**config.mk**
```make
export PLATFORM = ihp-sg13g2
export DESIGN_NAME = axi_req_arbiter
export DESIGN_NICKNAME = d
export VERILOG_FILES = /design/src/rtl/axi_req_arbiter.sv
export SDC_FILE = /design/constraint.sdc
export NUM_CORES = 1
export LEC_CHECK = 0
export BUFFER_PORTS_ARGS = -buffer_cell sg13g2_buf_2
export CORE_MARGIN = 20
export CORE_UTILIZATION = 25
export CTS_CLUSTER_SIZE = 4
export DETAILED_ROUTE_END_ITERATION = 12
export MAX_ROUTING_LAYER = Metal4
export PLACE_DENSITY = 0.47
export SKIP_LAST_GASP = 1
export SYNTH_ARGS = -nofsm -noshare
export SYNTH_HDL_FRONTEND = slang
export SYNTH_SLANG_ARGS = --single-unit
```
**constraint.sdc**
```tcl
create_clock -name aclk -period 5.4 [get_ports aclk]
set_input_delay 1.62 -clock aclk [delete_from_list [all_inputs] [get_ports aclk]]
set_output_delay 1.62 -clock aclk [all_outputs]
set_load 0.02 [all_outputs]
```
**src/rtl/axi_req_arbiter.sv**
```systemverilog
// AXI-MM cache front end: single-entry AR/AW/W holding registers, round-robin read vs write-beat
// arbitration, one 128-bit request word per access. Optional grant counters under AXI_ARB_STATS_EN.
module axi_req_arbiter #(
  parameter bit RR_INIT = 1'b0
) (
  input  logic         aclk,
  input  logic         aresetn,
  input  logic         s_arvalid,
  output logic         s_arready,
  input  logic [31:0]  s_araddr,
  input  logic [3:0]   s_arid,
  input  logic [1:0]   s_arburst,
  input  logic [2:0]   s_arsize,
  input  logic [7:0]   s_arlen,
  input  logic         s_awvalid,
  output logic         s_awready,
  input  logic [31:0]  s_awaddr,
  input  logic [3:0]   s_awid,
  input  logic [1:0]   s_awburst,
  input  logic [2:0]   s_awsize,
  input  logic [7:0]   s_awlen,
  input  logic         s_wvalid,
  output logic         s_wready,
  input  logic [63:0]  s_wdata,
  input  logic [7:0]   s_wstrb,
  input  logic         s_wlast,
  output logic         req_valid,
  input  logic         req_ready,
  output logic [127:0] result_arb,
  output logic         read_or_write
`ifdef AXI_ARB_STATS_EN
  ,
  output logic [15:0]  rd_grant_cnt,
  output logic [15:0]  wr_grant_cnt
`endif
);

  typedef struct packed {
    logic [6:0]  rsvd;
    logic [7:0]  wstrb;
    logic [63:0] wdata;
    logic [7:0]  len;
    logic [2:0]  size;
    logic [1:0]  burst;
    logic [3:0]  id;
    logic [31:0] addr;
  } req_t;

  typedef struct packed {
    logic [31:0] addr;
    logic [3:0]  id;
    logic [1:0]  burst;
    logic [2:0]  size;
    logic [7:0]  len;
  } cmd_t;

  logic        en;
  cmd_t        ar_q, aw_q;
  logic        ar_full, aw_full, w_full;
  logic [63:0] w_data;
  logic [7:0]  w_strb;
  logic        w_last;
  logic [31:0] beat_addr, next_addr;
  logic        lock, rr_ptr;
  logic        ar_fire, aw_fire, w_fire;
  logic        rd_cand, wr_cand, can_load, gnt_rd, gnt_wr;
  logic [31:0] step, incr_addr, wrap_mask;
  req_t        rd_word, wr_word;

  // en keeps every ready low while reset is held and for the first edge after release
  assign s_arready = en & ~ar_full;
  assign s_awready = en & ~aw_full;
  assign s_wready  = aw_full & ~w_full;

  assign ar_fire = s_arvalid & s_arready;
  assign aw_fire = s_awvalid & s_awready;
  assign w_fire  = s_wvalid & s_wready;

  assign rd_cand  = ar_full;
  assign wr_cand  = aw_full & w_full;
  assign can_load = ~req_valid | req_ready;

  always_comb begin
    gnt_rd = 1'b0;
    gnt_wr = 1'b0;
    if (can_load) begin
      if (lock) begin
        gnt_wr = wr_cand;
      end else if (rd_cand && wr_cand) begin
        gnt_wr = rr_ptr;
        gnt_rd = ~rr_ptr;
      end else begin
        gnt_rd = rd_cand;
        gnt_wr = wr_cand;
      end
    end
  end

  // WRAP container is (len+1)<<size bytes; only the offset bits inside it advance
  assign step      = 32'd1 << aw_q.size;
  assign incr_addr = beat_addr + step;
  assign wrap_mask = (({24'd0, aw_q.len} + 32'd1) << aw_q.size) - 32'd1;

  always_comb begin
    case (aw_q.burst)
      2'b00:   next_addr = beat_addr;
      2'b10:   next_addr = (beat_addr & ~wrap_mask) | (incr_addr & wrap_mask);
      default: next_addr = incr_addr;
    endcase
  end

  always_comb begin
    rd_word       = '0;
    rd_word.addr  = ar_q.addr;
    rd_word.id    = ar_q.id;
    rd_word.burst = ar_q.burst;
    rd_word.size  = ar_q.size;
    rd_word.len   = ar_q.len;
    wr_word       = '0;
    wr_word.addr  = beat_addr;
    wr_word.id    = aw_q.id;
    wr_word.burst = aw_q.burst;
    wr_word.size  = aw_q.size;
    wr_word.len   = aw_q.len;
    wr_word.wdata = w_data;
    wr_word.wstrb = w_strb;
  end

  always_ff @(posedge aclk or negedge aresetn) begin
    if (!aresetn) en <= 1'b0;
    else          en <= 1'b1;
  end

  always_ff @(posedge aclk or negedge aresetn) begin
    if (!aresetn) begin
      ar_full <= 1'b0;
      ar_q    <= '0;
    end else if (ar_fire) begin
      ar_full <= 1'b1;
      ar_q    <= '{s_araddr, s_arid, s_arburst, s_arsize, s_arlen};
    end else if (gnt_rd) begin
      ar_full <= 1'b0;
    end
  end

  always_ff @(posedge aclk or negedge aresetn) begin
    if (!aresetn) begin
      aw_full   <= 1'b0;
      aw_q      <= '0;
      beat_addr <= '0;
    end else if (aw_fire) begin
      aw_full   <= 1'b1;
      aw_q      <= '{s_awaddr, s_awid, s_awburst, s_awsize, s_awlen};
      beat_addr <= s_awaddr;
    end else if (gnt_wr) begin
      if (w_last) begin
        aw_full   <= 1'b0;
        beat_addr <= '0;
      end else begin
        beat_addr <= next_addr;
      end
    end
  end

  always_ff @(posedge aclk or negedge aresetn) begin
    if (!aresetn) begin
      w_full <= 1'b0;
      w_data <= '0;
      w_strb <= '0;
      w_last <= 1'b0;
    end else if (w_fire) begin
      w_full <= 1'b1;
      w_data <= s_wdata;
      w_strb <= s_wstrb;
      w_last <= s_wlast;
    end else if (gnt_wr) begin
      w_full <= 1'b0;
    end
  end

  // lock holds reads off until the burst's wlast beat has been granted
  always_ff @(posedge aclk or negedge aresetn) begin
    if (!aresetn) begin
      lock   <= 1'b0;
      rr_ptr <= RR_INIT;
    end else if (gnt_rd) begin
      rr_ptr <= 1'b1;
    end else if (gnt_wr) begin
      lock <= ~w_last;
      if (w_last) rr_ptr <= 1'b0;
    end
  end

  always_ff @(posedge aclk or negedge aresetn) begin
    if (!aresetn) begin
      req_valid     <= 1'b0;
      result_arb    <= '0;
      read_or_write <= 1'b0;
    end else if (gnt_rd) begin
      req_valid     <= 1'b1;
      result_arb    <= rd_word;
      read_or_write <= 1'b0;
    end else if (gnt_wr) begin
      req_valid     <= 1'b1;
      result_arb    <= wr_word;
      read_or_write <= 1'b1;
    end else if (req_ready) begin
      req_valid     <= 1'b0;
    end
  end

`ifdef AXI_ARB_STATS_EN
  always_ff @(posedge aclk or negedge aresetn) begin
    if (!aresetn) begin
      rd_grant_cnt <= '0;
      wr_grant_cnt <= '0;
    end else begin
      if (gnt_rd && rd_grant_cnt != 16'hFFFF) rd_grant_cnt <= rd_grant_cnt + 16'd1;
      if (gnt_wr && wr_grant_cnt != 16'hFFFF) wr_grant_cnt <= wr_grant_cnt + 16'd1;
    end
  end
`endif

endmodule

```
==> metrics.md, run 1 <==
| Metric | Value |
|---|---|
| Vias/cell | `6.15` |
| Rel. slew slack | `0.786` |
| Worst Tran Pin Value | `0.538 ns` |
| Num tapcells | `0` |
| Post-Place Worst Slack | `approximately 1.6 ns` |
| Critical Path Slowest Stage Cell | `or4_1` |
| Synth area leaders | `dfrbpq_1 (58%), mux2_1 (10%), nor2_1 (4.1%)` |
| Outcome | `finished, violations left` |
| Wirelength per Cell | `a little under 40 um` |
| Starting Density | `0.253` |
| Share of the synthesized area in the top cell type | `0.583` |
| Max-fanout violation count | `1` |
| Top_reg_cell synth | `dfrbpq_1` |
| Post-Syn Area per Cell | `about 19 um2` |
| CTS HTree Levels | `4` |
| Die area | `128000 um2` |
| # setup viols final | `0` |
| Count leader, synth | `dfrbpq_1` |
| Layout net count | `approximately 2000` |
| Maximum vdd drop | `slightly below 4 mV` |
| Tcrit/Tclk final | `0.633` |
| Crit path top cell by count | `buf_1` |
| Gr usage total | `0.0998` |
| Max Cap Viol | `0` |
| Largest net degree at the start of global routing | `17` |
| Most frequent cells after synthesis | `dfrbpq_1 (300), mux2_1 (142), nor2_1 (141)` |
| Post-synth top area cell | `dfrbpq_1` |
| Final setup TNS | `0 ns` |
| Worst endpoint data arrival time | `3.63 ns` |
| Crit-path max FO | `8` |
| Fin. Hold Viols | `0` |
| Fill cells | `6408` |
| Post-CTS Hold Buffers | `0` |
| CTS tree | `done` |
| Fmax | `between 200 and 300 MHz` |
| CTS root buffer | `buf_16` |
| Synth warn | `1` |
| Post-CTS setup repair buffer count | `0` |
| DR iter-0 viols | `around 470` |
| Overflow after GRT | `0` |
| Clock buffer depth | `3` |
| Core box area | `around 100000 um2` |
| Max stage delay on crit path | `approximately 0.30 ns` |
| Worst-path clk slew | `0.02 ns` |
| DIE HEIGHT | `around 360 um` |
| Register bit total from synthesis | `300` |
| Area delta synth->final | `29.3%` |
| Pwr/cell area | `350 nW/um2` |
| Seq/Total Area, Yosys | `0.583` |
| WS Path Type | `input port to register` |
| Vias in the first global route | `between 10000 and 15000` |
| First-pass GRT wire length | `about 100 mm` |
| Worst-skew pair later-pin latency | `0.33 ns` |
| Min-Delay Path Class | `register to register` |
| Buffers on Ports | `approximately 300` |
| Distinct cells, synth | `36` |
| 1st-pass router iterations | `4` |
| CTS Buf Count | `92` |
| Rows | `83` |
| Gate Count Post-Synth | `1334` |
| Slew Limit Fails | `0` |
| Synth Cell Area | `approximately 25000 um2` |
| Layout cell share with drive strength beyond 1 | `0.225` |
| Routability cong. | `around 0.77` |
| Die Wd | `around 360 um` |
| CP Cell Sequence | `buf_2 -> nand2b_1 -> nand3_1 -> nand2b_1 -> buf_1 -> buf_1 -> or4_1 -> buf_1 -> buf_1 -> buf_1 -> a21oi_1 -> o21ai_1 -> o21ai_1 -> a21o_1` |
| DRC violations left | `0` |
| Initial antenna violation count | `2` |
| Worst EP required | `~5.6 ns` |
| DP Wirelength | `57.0 mm` |
| Failing checks | `max-fanout violations` |
| Detailed Route WL | `70.6 mm` |
| Vias after detailed routing | `around 11000` |
| Ports | `310` |
| Leak Pwr | `around 4.4 uW` |
| RSZ-0062 raised after global routing | `no` |
| Post-route ant nets | `0` |
| Sink Count | `300` |
| Element type at the critical path end | `register` |
| Clk_skew | `0.00884 ns` |
| Crit start category | `input port` |
| Setup WS post-layout | `1.98 ns` |
| Post-cts gate resize count | `0` |
| Final min period | `3.42 ns` |
## through the flow
step,power (uW),std cells,utilization,instance area [um2],hold WS (ns)
after floorplan,6780,1340,-,25300,0.263
after global placement,7910,1691,0.283,28200,0.286
after detailed placement,7930,1691,0.283,28200,0.291
after CTS,11500,1788,0.327,32600,0.261
after global routing,12000,1790,0.327,32600,0.309
final,11400,1790,0.327,32600,0.298
## final timing paths
kind,from,endpoint,slack (ns),cells past startpoint
setup reg to reg,aw_q[8],beat_addr[31],2.85,11
max in group asynchronous,aresetn,w_strb[6],2.69,6
hold / removal,result_arb[5],result_arb[5],0.30,2
hold reg to reg,result_arb[5],result_arb[5],0.30,2
min in group asynchronous,aresetn,beat_addr[5],1.72,2
setup / recovery,req_ready,beat_addr[23],1.98,14
## registers in the layout, indices dropped and copies added, names as in the netlist, 8 cells and up
| name | flops |
|---|---|
| ar_q | 49 |
| w_strb | 8 |
| beat_addr | 32 |
| result_arb | 121 |
| w_data | 64 |
| aw_q | 17 |
## cells in the final DEF (no fill, tap or decap), drive strengths merged, types with 14 or more instances in the layout
master and n:
o21ai 71, dfrbpq 300, nand3 35, inv 118, buf 567, nor2 141, a21o 18, nand2b 14
a21oi 39, a22oi 92, a221oi 35, nor3 46, nor4 19, nand2 63, mux2 142
## per-layer routing
layer / vias to the layer above / track usage / routed length, um
Metal2: 5091 / 0.127 / 27300
Metal1: 5780 / - / -
Metal4: 0 / 0 / 749
Metal5: - / - / 0
Metal3: 137 / 0.157 / 42500
## logic make-up after synthesis
group | synth area share
and+or+nand+nor | 0.130
DFF | 0.583
AOI/OAI and AO/OA | 0.108
buffers and inverters | 0.0666
muxes | 0.102
xor gates and xnor gates | 0.00921
other | 0.000576
## worst max-delay path, delay by kind of cell
family / cells / cell delay, ns
AO/OA/AOI/OAI: 4 / 0.31
AND/OR/NAND/NOR: 4 / 0.80
buffers and inverters: 6 / 0.88
## report_power, final
group	internal, uW	total, uW	switching, uW
clock	2600	3540	943
combinational	1190	2900	1710
sequential	4490	4980	489
## layout make-up
| cell class | instances | area, um2 | area share |
|---|---|---|---|
| tie | 8 | 58.1 | 0.00178 |
| inverter | 118 | 644 | 0.0198 |
| antenna | 2 | 10.9 | 0.000334 |
| multi-input combinational | 795 | 8830 | 0.271 |
| sequential | 300 | 14700 | 0.451 |
| timing repair buffer | 470 | 3960 | 0.121 |
| clock buffer | 97 | 4400 | 0.135 |
Power figures use the tool's default switching activity.
==> inputs of run 2 (changes only) <==
Clock period 5.4 ns to 3.53 ns, I/O delays scaled along.
==> run 2 against run 1 <==
Net effect: the run still ends with max-fanout violations unresolved; first-iteration DRC count is 15% higher; clock-buffer cell count unchanged; die area unchanged; combinational power increased by 54%; via count is 0.18% higher; hold slack got worse by 0.0038 ns; setup slack lost 1.1 ns; cell count hardly changed; non-clock buffer count up 2; sequential power is 53% higher; critical endpoint is now beat_addr[13]; highest routed layer unchanged.
==> metrics.md, run 2 (synthesis gave the netlist of run 1 again) <==
| Metric | Value |
|---|---|
| Vias in the first global route | `12400` |
| Core box area | `approximately 100000 um2` |
| DR iter-0 viols | `536` |
| Critical Path Slowest Stage Cell | `dfrbpq_1` |
| Detailed Route WL | `between 70 and 80 mm` |
| Final min period | `between 2 and 3 ns` |
| Worst-skew pair later-pin latency | `0.34 ns` |
| Routability cong. | `between 0.7 and 0.8` |
| # setup viols final | `0` |
| Metal4 WL | `about 820 um` |
| Cell family with most CP delay | `simple AND/OR/NAND/NOR gates` |
| Leak Pwr | `4.42 uW` |
| Pwr/cell area | `approximately 540 nW/um2` |
| Overflow after GRT | `0` |
| Vias/cell | `around 6` |
| CTS Buf Count | `92` |
| Post-cts gate resize count | `0` |
| Reg2reg path depth | `13` |
| Slew Limit Fails | `0` |
| Max-fanout violation count | `1` |
| Post-CTS Hold Buffers | `0` |
| Tcrit/Tclk final | `0.739` |
| Maximum vdd drop | `slightly below 6 mV` |
| Largest regs | `result_arb (121), w_data (64), ar_q (49)` |
| Element type at the critical path end | `register` |
| Num tapcells | `0` |
| Starting Density | `0.253` |
| Layout net count | `1964` |
| Commonest non-fill, non-tap cells in the layout | `buf_2 (305), dfrbpq_1 (300), buf_1 (163)` |
| RSZ-0062 raised after global routing | `no` |
| Post-CTS setup repair buffer count | `0` |
| Rows | `83` |
| Worst EP required | `3.72 ns` |
| Fin. Hold Viols | `0` |
| Fill cells | `6389` |
| Most common cell after layout, fill and taps aside | `buf_2` |
| Max stage delay on crit path | `~0.24 ns` |
| Max Cap Viol | `0` |
| Fin cells | `about 1800` |
| Failing checks | `max-fanout violations` |
| Crit path top cell by count | `buf_1` |
| Largest net degree at the start of global routing | `17` |
| Critical path startpoint | `aw_q[8]` |
| Area delta synth->final | `29.5%` |
| Gr usage total | `0.0993` |
| Worst endpoint data arrival time | `between 2 and 3 ns` |
| Clk_skew | `between 0.015 and 0.02 ns` |
| DRC violations left | `0` |
| Worst Tran Pin Value | `approximately 0.47 ns` |
| Post-route ant nets | `0` |
| Die Wd | `roughly 360 um` |
| CP Capture Point | `beat_addr[13]` |
| First-pass GRT wire length | `between 100 and 150 mm` |
| Min-Delay Path Class | `register to register` |
| Sink Count | `300` |
| Worst reg2reg setup slack | `approximately 0.92 ns` |
| Crit path depth | `13` |
| Wirelength per Cell | `just under 40 um` |
| Vias after detailed routing | `11000` |
| Outcome | `finished, violations left` |
| Buffers on Ports | `approximately 300` |
| Layout cell share with drive strength beyond 1 | `0.229` |
| Worst-path clk slew | `roughly 0.020 ns` |
| Ports | `310` |
| DP Wirelength | `57.6 mm` |
| CP Cell Sequence | `buf_1 -> buf_1 -> buf_1 -> mux2_1 -> a21oi_1 -> nor4_1 -> a221oi_1 -> nand3_1 -> nor3_2 -> and4_1 -> xnor2_1 -> or4_1 -> nand4_1` |
| Reg with most FFs | `result_arb` |
| Fmax | `384 MHz` |
| Final setup TNS | `0 ns` |
| CTS tree | `done` |
| WS Path Type | `register to register` |
| Area occupied by multi-input gates | `between 8000 and 9000 um2` |
| CTS root buffer | `buf_16` |
| Clock buffer depth | `3` |
| FF+latch area | `around 15000 um2` |
| Crit-path max FO | `8` |
| Rel. slew slack | `0.811` |
| Die area | `between 100000 and 150000 um2` |
| Critical R2R Launch | `aw_q[8]` |
| Metal3 wire len | `42.9 mm` |
| CTS HTree Levels | `4` |
| DIE HEIGHT | `approximately 360 um` |
| 1st-pass router iterations | `5` |
| Reg2reg end | `beat_addr[13]` |
| DRT Metal2 WL | `around 27 mm` |
| Crit path buffers/inverters | `3` |
| Crit start category | `register` |
| Initial antenna violation count | `1` |
| Inst Count DP | `roughly 1700` |
| Max reg flops | `roughly 120` |
## run 2: changes by cell type in the layout (fill, tap and decap cells not counted), sizes merged
cell,delta
buf,+2
antennanp,-1
## run 2: per-stage QoR
stage                util  setup WS [ns]  hold slack (ns)  area (um2)  total power (uW)
finish              0.328          0.923            0.294       32600             17500
global route        0.328          0.726            0.310       32600             18300
CTS                 0.328          0.968            0.279       32600             17600
detailed placement  0.284          0.755            0.289       28200             12100
global placement    0.284          0.807            0.289       28200             12100
floorplan               -           1.21            0.263       25300             10400
## run 2: worst min path at each step
stage	from	to	slack, ns	cells past startpoint
5_1_grt	w_data[37]	result_arb[86]	0.31	2
4_1_cts	w_data[29]	result_arb[78]	0.28	2
3_5_place_dp	lock	lock	0.29	2
2_1_floorplan	lock	lock	0.26	2
6_report	lock	lock	0.29	2
3_3_place_gp	lock	lock	0.29	2
## run 2: routing by layer
metal	part of all wire	track usage
Metal2	0.38	0.126
Metal3	0.61	0.157
Metal4	0.012	0.000199
Metal5	0	-
## run 2: layout make-up
class	instances	area share
clock buffer	97	0.135
timing repair buffer	472	0.123
inverter	118	0.0197
tie	8	0.00178
antenna	1	0.000167
multi-input combinational	795	0.270
sequential	300	0.450
## run 2: worst register-to-register path: cells and delay by family (launching register included)
kind / cells / stage delay [ns]
buffers and inverters: 3 / 0.58
AO/OA/AOI/OAI: 2 / 0.30
flip-flops: 1 / 0.24
multiplexers: 1 / 0.20
AND/OR/NAND/NOR: 6 / 1.01
XOR/XNOR: 1 / 0.15
## run 2: power by group
group / switching [uW] / internal [uW]
logic: 2630 / 1830
registers: 733 / 6870
clock network: 1440 / 3970
total: 4800 / 12700
==> inputs of run 3 (changes only) <==
Clock period 3.53 ns to 2.4 ns, I/O delays scaled along.
==> run 3 against run 2 <==
Net effect: the run still ends with max-fanout violations unresolved; clock power rose by 47%; cell count grew 2.7%; total power grew 48%; global-route usage hardly changed; sequential cell count unchanged; critical path type unchanged; critical endpoint is now beat_addr[12]; largest power group unchanged; highest routed layer unchanged.
==> metrics.md, run 3 (synthesis gave the netlist of run 1 again) <==
| Metric | Value |
|---|---|
| Outcome | `finished, violations left` |
| Failing checks | `max-fanout violations` |
| CP Capture Point | `beat_addr[12]` |
| Switching pwr | `slightly above 7000 uW` |
| Worst-skew pair later-pin latency | `approximately 0.35 ns` |
| Max reg flops | `about 120` |
| Commonest non-fill, non-tap cells in the layout | `buf_2 (329), dfrbpq_1 (297), buf_1 (187)` |
| Die Wd | `roughly 360 um` |
| CTS Buf Count | `approximately 90` |
| Rel. slew slack | `0.787` |
| Fill cells | `around 6400` |
| Area delta synth->final | `31.4%` |
| Reg2reg path depth | `14` |
| Critical Path Slowest Stage Cell | `dfrbpq_1` |
| Vias after detailed routing | `~11000` |
| First-pass GRT wire length | `100 mm` |
| Layout cell share with drive strength beyond 1 | `0.242` |
| Element type at the critical path end | `register` |
| Final min period | `2.13 ns` |
| Worst Tran Pin Value | `0.534 ns` |
| Vias/cell | `6.02` |
| DIE HEIGHT | `~360 um` |
| Max Cap Viol | `0` |
| Reg with most FFs | `result_arb` |
| Gr usage total | `0.0996` |
| Most common cell after layout, fill and taps aside | `buf_2` |
| Wirelength per Cell | `38.5 um` |
| Part of the power in registers | `0.432` |
| Detailed Route WL | `roughly 71 mm` |
| Pwr/cell area | `783 nW/um2` |
| Post-route ant nets | `0` |
| Max stage delay on crit path | `0.23 ns` |
| 1st-pass router iterations | `4` |
| Clock power share | `0.306` |
| Worst reg2reg setup slack | `between 0.2 and 0.3 ns` |
| Fmax | `470 MHz` |
| Initial antenna violation count | `0` |
| Sink Count | `300` |
| Leak Pwr | `4.39 uW` |
| Reg2reg end | `beat_addr[12]` |
| Logic pwr share | `0.262` |
| Ports | `310` |
| CTS root buffer | `buf_16` |
| DR iter-0 viols | `463` |
| Sw Ratio | `0.275` |
| Min-Delay Path Class | `register to register` |
| Critical R2R Launch | `aw_q[3]` |
| WS Path Type | `register to register` |
| Area occupied by multi-input gates | `8870 um2` |
| CTS HTree Levels | `4` |
| CTS tree | `done` |
| Maximum vdd drop | `~18 mV` |
| # setup viols final | `0` |
| Hold WS | `between 0.2 and 0.3 ns` |
| Max-fanout violation count | `1` |
| Fin. Hold Viols | `0` |
| Die area | `roughly 130000 um2` |
| Crit-path max FO | `8` |
| Core box area | `between 90000 and 100000 um2` |
| Largest regs | `result_arb (121), w_data (64), ar_q (49)` |
| Buffers on Ports | `~300` |
| Clock buffer depth | `3` |
| Tcrit/Tclk final | `0.887` |
| Largest net degree at the start of global routing | `17` |
| Starting Density | `0.253` |
| Slew Limit Fails | `0` |
| Num tapcells | `0` |
| Antenna cells | `0` |
| CP Cell Sequence | `buf_2 -> and3_1 -> a221oi_1 -> buf_1 -> buf_1 -> o21ai_1 -> nand3_1 -> buf_4 -> nor3_2 -> buf_2 -> nand3_1 -> xnor2_1 -> a21oi_1 -> o21ai_1` |
| Worst EP required | `between 2 and 3 ns` |
| Internal power | `around 19000 uW` |
| Rows | `just over 80` |
| Routability cong. | `around 0.76` |
| Clk_skew | `around 0.046 ns` |
| Critical path startpoint | `aw_q[3]` |
| Crit start category | `register` |
| Worst endpoint data arrival time | `2.31 ns` |
| Overflow after GRT | `0` |
| DP Wirelength | `between 50 and 60 mm` |
| FF+latch area | `between 10000 and 15000 um2` |
| Worst-path clk slew | `0.02 ns` |
| Total power | `between 20000 and 30000 uW` |
| DRC violations left | `0` |
| Layout net count | `2014` |
| Vias in the first global route | `about 13000` |
| RSZ-0062 raised after global routing | `yes` |
## run 3: worst min path at each step
stage	from	endpoint	slack [ns]	depth (start not counted)
6_report	ar_q[22]	result_arb[5]	0.27	2
5_1_grt	ar_q[22]	result_arb[5]	0.13	2
3_3_place_gp	lock	lock	0.29	2
2_1_floorplan	lock	lock	0.26	2
4_1_cts	ar_q[32]	result_arb[15]	0.27	2
3_5_place_dp	lock	lock	0.28	2
## run 3: layout make-up
class | instances | share of cell area
flip-flops and latches | 300 | 0.444
multi-input cells | 795 | 0.268
repair buffers | 522 | 0.135
clock buffers | 97 | 0.133
inverters | 118 | 0.0194
tie cells | 8 | 0.00175
## run 3: power by group through the flow
stage | combinational [uW] | sequential (uW) | clock [uW]
floorplan | 4020 | 11200 | 0
global placement | 6670 | 11300 | 0
detailed placement | 6740 | 11200 | 0
CTS | 6750 | 11200 | 8030
global route | 7560 | 11400 | 8260
finish | 6790 | 11200 | 7950
## run 3: worst max-delay path, delay by kind of cell (launching register included)
kind	cells	cell delay [ns]
AOI/OAI and AO/OA	4	0.48
xor gates and xnor gates	1	0.13
buffers and inverters	5	0.57
DFF	1	0.23
and+or+nand+nor	4	0.56
## run 3: what timing repair did
| action | in CTS | in global routing |
|---|---|---|
| hold buffers | 0 | 0 |
| setup endpoints to repair | 0 | 15 |
| setup buffers | 0 | 11 |
| gates resized for setup | 0 | 17 |
## run 3: per-layer routing
metal | vias to the layer above | GRT usage | wire [um]
Metal1 | 5883 | - | -
Metal2 | 5079 | 0.125 | 26900
Metal5 | - | - | 0
Metal3 | 106 | 0.159 | 43400
Metal4 | 0 | 0 | 518
## run 3: stage by stage
stage	cells	setup WS [ns]	area (um2)	utilization	TNS, ns
2_1_floorplan	1340	0.421	25300	-	0
3_3_place_gp	1731	0.104	28600	0.287	0
3_5_place_dp	1732	0.0483	28600	0.287	0
4_1_cts	1829	0.204	33000	0.331	0
5_1_grt	1840	-0.0209	33100	0.333	-0.0306
6_report	1840	0.271	33100	0.333	0
